File: src/rtl/mix_columns_iter.sv
// Iterative AES MixColumns stage: loads a 128-bit state on En, transforms one
// column per clock, then holds the result with Ry until En is released.
// Optional feature macro: MXC_INVERSE_EN (adds Dec port and InvMixColumns).
module mix_columns_iter (
  input  logic         Clk,
  input  logic         Rst,
  input  logic         En,
  input  logic [127:0] Text,
`ifdef MXC_INVERSE_EN
  input  logic         Dec,
`endif
  output logic [127:0] Text_MXC,
  output logic         Ry
);

  localparam int unsigned STATE_W = 128;
  localparam int unsigned BYTE_W  = 8;
  localparam int unsigned CNT_W   = 2;

  typedef enum logic [1:0] {
    S_IDLE = 2'd0,
    S_CALC = 2'd1,
    S_DONE = 2'd2
  } state_t;

  state_t               r_state;
  state_t               w_state_nxt;
  logic [CNT_W-1:0]     r_cnt;
  logic [STATE_W-1:0]   r_work;
  logic [STATE_W-1:0]   r_text_mxc;
  logic                 r_ry;
  logic [STATE_W-1:0]   w_work_nxt;
  logic [BYTE_W-1:0]    w_a [4];
  logic [BYTE_W-1:0]    w_b [4];
  logic                 w_load;
  logic                 w_step;
  logic                 w_finish;
  logic                 w_release;
`ifdef MXC_INVERSE_EN
  logic                 r_dec;
`endif

  function automatic logic [7:0] xtime(input logic [7:0] x);
    return {x[6:0], 1'b0} ^ (x[7] ? 8'h1b : 8'h00);
  endfunction

  function automatic logic [7:0] mul3(input logic [7:0] x);
    return xtime(x) ^ x;
  endfunction

`ifdef MXC_INVERSE_EN
  function automatic logic [7:0] mul9(input logic [7:0] x);
    return xtime(xtime(xtime(x))) ^ x;
  endfunction

  function automatic logic [7:0] mul11(input logic [7:0] x);
    return xtime(xtime(xtime(x))) ^ xtime(x) ^ x;
  endfunction

  function automatic logic [7:0] mul13(input logic [7:0] x);
    return xtime(xtime(xtime(x))) ^ xtime(xtime(x)) ^ x;
  endfunction

  function automatic logic [7:0] mul14(input logic [7:0] x);
    return xtime(xtime(xtime(x))) ^ xtime(xtime(x)) ^ xtime(x);
  endfunction
`endif

  // State register
  always_ff @(posedge Clk) begin
    if (Rst) r_state <= S_IDLE;
    else     r_state <= w_state_nxt;
  end

  // Next-state logic
  always_comb begin
    w_state_nxt = r_state;
    case (r_state)
      S_IDLE:  if (En) w_state_nxt = S_CALC;
      S_CALC:  if (r_cnt == CNT_W'(3)) w_state_nxt = S_DONE;
      S_DONE:  if (!En) w_state_nxt = S_IDLE;
      default: w_state_nxt = S_IDLE;
    endcase
  end

  // Datapath control strobes decoded from the current state
  always_comb begin
    w_load    = 1'b0;
    w_step    = 1'b0;
    w_finish  = 1'b0;
    w_release = 1'b0;
    case (r_state)
      S_IDLE: w_load = En;
      S_CALC: begin
        w_step   = 1'b1;
        w_finish = (r_cnt == CNT_W'(3));
      end
      S_DONE:  w_release = !En;
      default: ;
    endcase
  end

  // Transform the column selected by r_cnt and splice it back into the state
  always_comb begin
    w_work_nxt = r_work;
    for (int r = 0; r < 4; r++) begin
      w_a[r] = r_work[(STATE_W - 1) - 32 * r - 8 * int'(r_cnt) -: BYTE_W];
    end
    w_b[0] = xtime(w_a[0]) ^ mul3(w_a[1]) ^ w_a[2] ^ w_a[3];
    w_b[1] = w_a[0] ^ xtime(w_a[1]) ^ mul3(w_a[2]) ^ w_a[3];
    w_b[2] = w_a[0] ^ w_a[1] ^ xtime(w_a[2]) ^ mul3(w_a[3]);
    w_b[3] = mul3(w_a[0]) ^ w_a[1] ^ w_a[2] ^ xtime(w_a[3]);
`ifdef MXC_INVERSE_EN
    if (r_dec) begin
      w_b[0] = mul14(w_a[0]) ^ mul11(w_a[1]) ^ mul13(w_a[2]) ^ mul9(w_a[3]);
      w_b[1] = mul9(w_a[0]) ^ mul14(w_a[1]) ^ mul11(w_a[2]) ^ mul13(w_a[3]);
      w_b[2] = mul13(w_a[0]) ^ mul9(w_a[1]) ^ mul14(w_a[2]) ^ mul11(w_a[3]);
      w_b[3] = mul11(w_a[0]) ^ mul13(w_a[1]) ^ mul9(w_a[2]) ^ mul14(w_a[3]);
    end
`endif
    for (int r = 0; r < 4; r++) begin
      w_work_nxt[(STATE_W - 1) - 32 * r - 8 * int'(r_cnt) -: BYTE_W] = w_b[r];
    end
  end

  // Work register, column counter and registered outputs
  always_ff @(posedge Clk) begin
    if (Rst) begin
      r_work     <= '0;
      r_cnt      <= '0;
      r_text_mxc <= '0;
      r_ry       <= 1'b0;
`ifdef MXC_INVERSE_EN
      r_dec      <= 1'b0;
`endif
    end else begin
      if (w_load) begin
        r_work <= Text;
        r_cnt  <= '0;
`ifdef MXC_INVERSE_EN
        r_dec  <= Dec;
`endif
      end
      if (w_step) begin
        r_work <= w_work_nxt;
        r_cnt  <= r_cnt + CNT_W'(1);
      end
      if (w_finish) begin
        r_text_mxc <= w_work_nxt;
        r_ry       <= 1'b1;
      end
      if (w_release) r_ry <= 1'b0;
    end
  end

  assign Text_MXC = r_text_mxc;
  assign Ry       = r_ry;

endmodule
File: config.mk
export PLATFORM = asap7
export DESIGN_NAME = mix_columns_iter
export DESIGN_NICKNAME = d
export VERILOG_FILES = /design/src/rtl/mix_columns_iter.sv
export SDC_FILE = /design/constraint.sdc
export NUM_CORES = 1
export LEC_CHECK = 0
export BUFFER_PORTS_ARGS = -buffer_cell BUFx2_ASAP7_75t_R
export CORE_MARGIN = 1.2
export CORE_UTILIZATION = 40
export CORNER = BC
export CTS_CLUSTER_DIAMETER = 5
export CTS_CLUSTER_SIZE = 20
export DETAILED_ROUTE_END_ITERATION = 8
export HOLD_SLACK_MARGIN = 10.0
export PLACE_DENSITY = 0.68
export SLEW_MARGIN = 20
export SYNTH_ARGS = -nofsm -noshare
export SYNTH_HDL_FRONTEND = slang
export SYNTH_SLANG_ARGS = --single-unit
File: constraint.sdc
# times in ps, capacitances in fF
create_clock -name Clk -period 770 [get_ports Clk]
set_input_delay 38.5 -clock Clk [delete_from_list [all_inputs] [get_ports Clk]]
set_output_delay 38.5 -clock Clk [all_outputs]
set_load 1 [all_outputs]
==> results.toml <==
[worst_setup_path]
worstReg2RegEnd = "r_work[110]$_SDFFE_PP0P_"
crit_family = "buffers and inverters"
reg2reg_from = "r_cnt[1]$_SDFFE_PP0P_"
critPathMaxStageDelay_ps = 104
cp_data_required_time_ps = 837
path_max_fanout = 77
cp.buffers_inverters = 2
start_kind = "register"
startpoint = "r_cnt[1]$_SDFFE_PP0P_"
crit_cells = 6
cp_slowest_cell = "NAND2x1"
end_kind = "register"
cp-endpoint = "r_work[110]$_SDFFE_PP0P_"
arrival_ps = 532
critPathKind = "reg2reg"
cp_cell_sequence = "INVx3, NAND2x1, BUFx3, AOI21x1, OA211x2, OA211x2"
ff2ff_path_depth = 6
crit_top_cell = "OA211x2"
ff2ff_setup_slack_ps = 305

[layout]
fill_cells = 3294
syn_to_final_growth_pct = 18.1
drive_gt1_frac = 0.499
num_antenna_cells = 0
multi_input_area_um2 = 165
seq_area_um2 = 76.1
final_nets = 2499
final_cell_count_no_fill = 2633

[yosys]
yosysSeqAreaShare = 0.288
syn_inst = 2024
synth_simple_gate_area_share = 0.165
yosysTopAreaCellShare = 0.288
synth-async-reset-ratio = 0
synth_ff_type = "DFFHQNx1"
yosys_warnings = 1
synth_xor_xnor_area_share = 0.00425
yosys.cell_types.count = 36
synth_comb_area_leader = "compound AO/OA/AOI/OAI gates"
synth_adder_area_share = 0
syn_avg_cell_area_um2 = 0.130
synth-seq-cells = 261
synth_nets = 2155
yosysTopAreaCell = "DFFHQNx1"
synth_area_um2 = 264
synth_compound_area_frac = 0.455
synth_area_leaders = "DFFHQNx1, AO211x2, OA211x2, AOI211x1, OA21x2"

[timing]
setup_viol = 0
finClkSkew_ps = 8.49
fin_setup_tns_ps = 0
slew_violations = 0
timing.fmax_mhz = 2150
fin_crit_sh = 0.604
rsz0062_at_grt = "no"
layout_min_cycle_time_ps = 465
final_hold_viol_count = 0
tightest_slew_ps = 253
hold_slack_ps = 12.5
relSlewSlack = 0.210

[status]
status = "complete, no violations"

[global_routing]
grt_pass1_wl_mm = 12.2
gr-total-overflow = 0
grt_pass1_vias = 19900
grt_max_degree = 129
track_usage = 0.124

[clock_network]
insertion_delay_ps = 73
post_cts_resized = 0
cts_tree = "done"
clock-root-buffer = "BUFx8"
htree_levels = 2
numCtsBuffers = 39
path_clk_slew_ps = 10
clock_sinks = 261
cts_max_path_buffers = 3

[floorplan]
rows = 94
io_pins = 260
die-area_um2 = 789
die_height_um = 28.1
core_area_um2 = 651
start_util = 0.406
die_w_um = 28.1

[place]
dp_cells = 2371
io_buffers = 259
place.gp.congestion = 0.637
dp_hpwl_mm = 6.19

[detailed_routing]
drtPass1Iterations = 6
drc = 0
routed_wl_mm = 8.57
vias = 22700
vias_per_cell = 8.63
drt_iter0_drc = 571
avgRoutedWirePerCell_um = 3.25
antenna_left = 0

[run]
maxCapViolations = 0

[power]
total_power_mw = 2.08
pwr-share-seq = 0.286
p_int_mw = 1.39
p_clk_frac = 0.413
p_sw_uw = 691
vdd_ir_drop_max_v = 0.00196
p_comb_frac = 0.301
p_per_area_nw_per_um2 = 6680
switching_share = 0.332
total_leakage_power_nw = 194

[worst_hold_path]
worst_hold_path_type = "in2reg"
[cells in the final DEF, fill, tap and decap left out, types with 6 or more instances in the layout]
cell	netlist	final
INVx6	0	8
OA211x2	192	192
AO32x1	87	87
DFFHQNx1	261	259
AOI211x1	96	96
AO221x1	17	17
INVx3	1	7
OA21x2	151	151
AND3x1	71	70
AO211x2	125	125
BUFx3	14	10
NAND2x1	121	119
AOI21x1	30	30
NOR3x1	16	16
BUFx6f	3	6
INVx1	240	239
NOR2x1	34	34
AND2x2	148	148
BUFx2	143	450
AOI22x1	19	19
BUFx16f	0	38
OA31x2	16	16
OR3x1	79	78
AO21x1	98	98
OAI21x1	23	23
[metrics by stage]
step | area, µm² | util | setup slack [ps]
after floorplan | 264 | - | 511
after global routing | 312 | 0.479 | 304
after global placement | 279 | 0.429 | 332
after detailed placement | 279 | 0.429 | 326
after CTS | 311 | 0.478 | 334
final | 312 | 0.479 | 305
[worst reg2reg max path, stage delays in order, from the launching register on]
cell and delay [ps]:
DFFHQNx2 103, INVx3 106, NAND2x1 135, BUFx3 48
AOI21x1 16, OA211x2 33, OA211x2 22
[cells in the mapped netlist (3+ instances only)]
cell / n
DFFHQNx1: 261
INVx1: 240
OA211x2: 192
OA21x2: 151
AND2x2: 148
BUFx2: 143
AO211x2: 125
NAND2x1: 121
AO21x1: 98
AOI211x1: 96
AO32x1: 87
OR3x1: 79
AND3x1: 71
NOR2x1: 34
AOI21x1: 30
OAI21x1: 23
AOI22x1: 19
AO221x1: 17
NOR3x1: 16
OA31x2: 16
BUFx3: 14
AOI221x1: 5
OAI22x1: 5
XNOR2x2: 5
BUFx4f: 4
OR2x2: 4
BUFx6f: 3
NAND3x1: 3
OA33x2: 3
[power groups by stage]
stage,Clock (mW),Combinational (mW),Sequential [mW]
detailed placement,0,0.591,0.607
floorplan,0,0.512,0.595
global placement,0,0.587,0.607
global route,0.880,0.643,0.596
finish,0.859,0.627,0.595
CTS,0.860,0.615,0.594
[timing repair]
action	CTS	global route
hold buffers	187	3
hold endpoints to repair	115	3
setup buffers	0	0
[logic make-up after synthesis]
kind of cell | Yosys count
AO/OA/AOI/OAI | 869
XOR/XNOR | 7
buffers and inverters | 406
flip-flops | 261
AND/OR/NAND/NOR | 481
[worst min path at each step]
stage / slack [ps] / startpoint / cells past startpoint / endpoint
detailed placement: 41 / Text_MXC[3]$_SDFFE_PP0P_ / 1 / Text_MXC[3]$_SDFFE_PP0P_
global route: 10 / Text[95] / 4 / r_work[95]$_SDFFE_PP0P_
CTS: 10 / Text[85] / 4 / r_work[85]$_SDFFE_PP0P_
floorplan: 39 / Text_MXC[3]$_SDFFE_PP0P_ / 1 / Text_MXC[3]$_SDFFE_PP0P_
global placement: 41 / Text_MXC[102]$_SDFFE_PP0P_ / 1 / Text_MXC[102]$_SDFFE_PP0P_
finish: 13 / Text[12] / 4 / r_work[12]$_SDFFE_PP0P_
[state kept, by name (all words and copies together), names as in the netlist]
| signal | count |
|---|---|
| Ry | 1 |
| Text_MXC | 128 |
| r_cnt | 2 |
| r_state | 2 |
| r_work | 128 |
[layout make-up]
| cell class | instances | share of cell area |
|---|---|---|
| Clock buffer | 48 | 0.0459 |
| Tap cell | 236 | 0.0221 |
| Clock inverter | 22 | 0.0119 |
| Multi-Input combinational cell | 1357 | 0.529 |
| Inverter | 242 | 0.0343 |
| Sequential cell | 261 | 0.244 |
| Timing Repair Buffer | 467 | 0.113 |
[metal layers]
metal	wire length (µm)	GRT usage	up-vias	part of all wire
M6	1	0	2	0.00012
M3	3830	0.234	1985	0.45
M5	341	0.0326	10	0.040
M4	1200	0.0445	272	0.14
M2	3190	0.299	12300	0.37
M1	-	-	8109	-
M7	0	0	-	0
(Power assumes the default switching activity.)
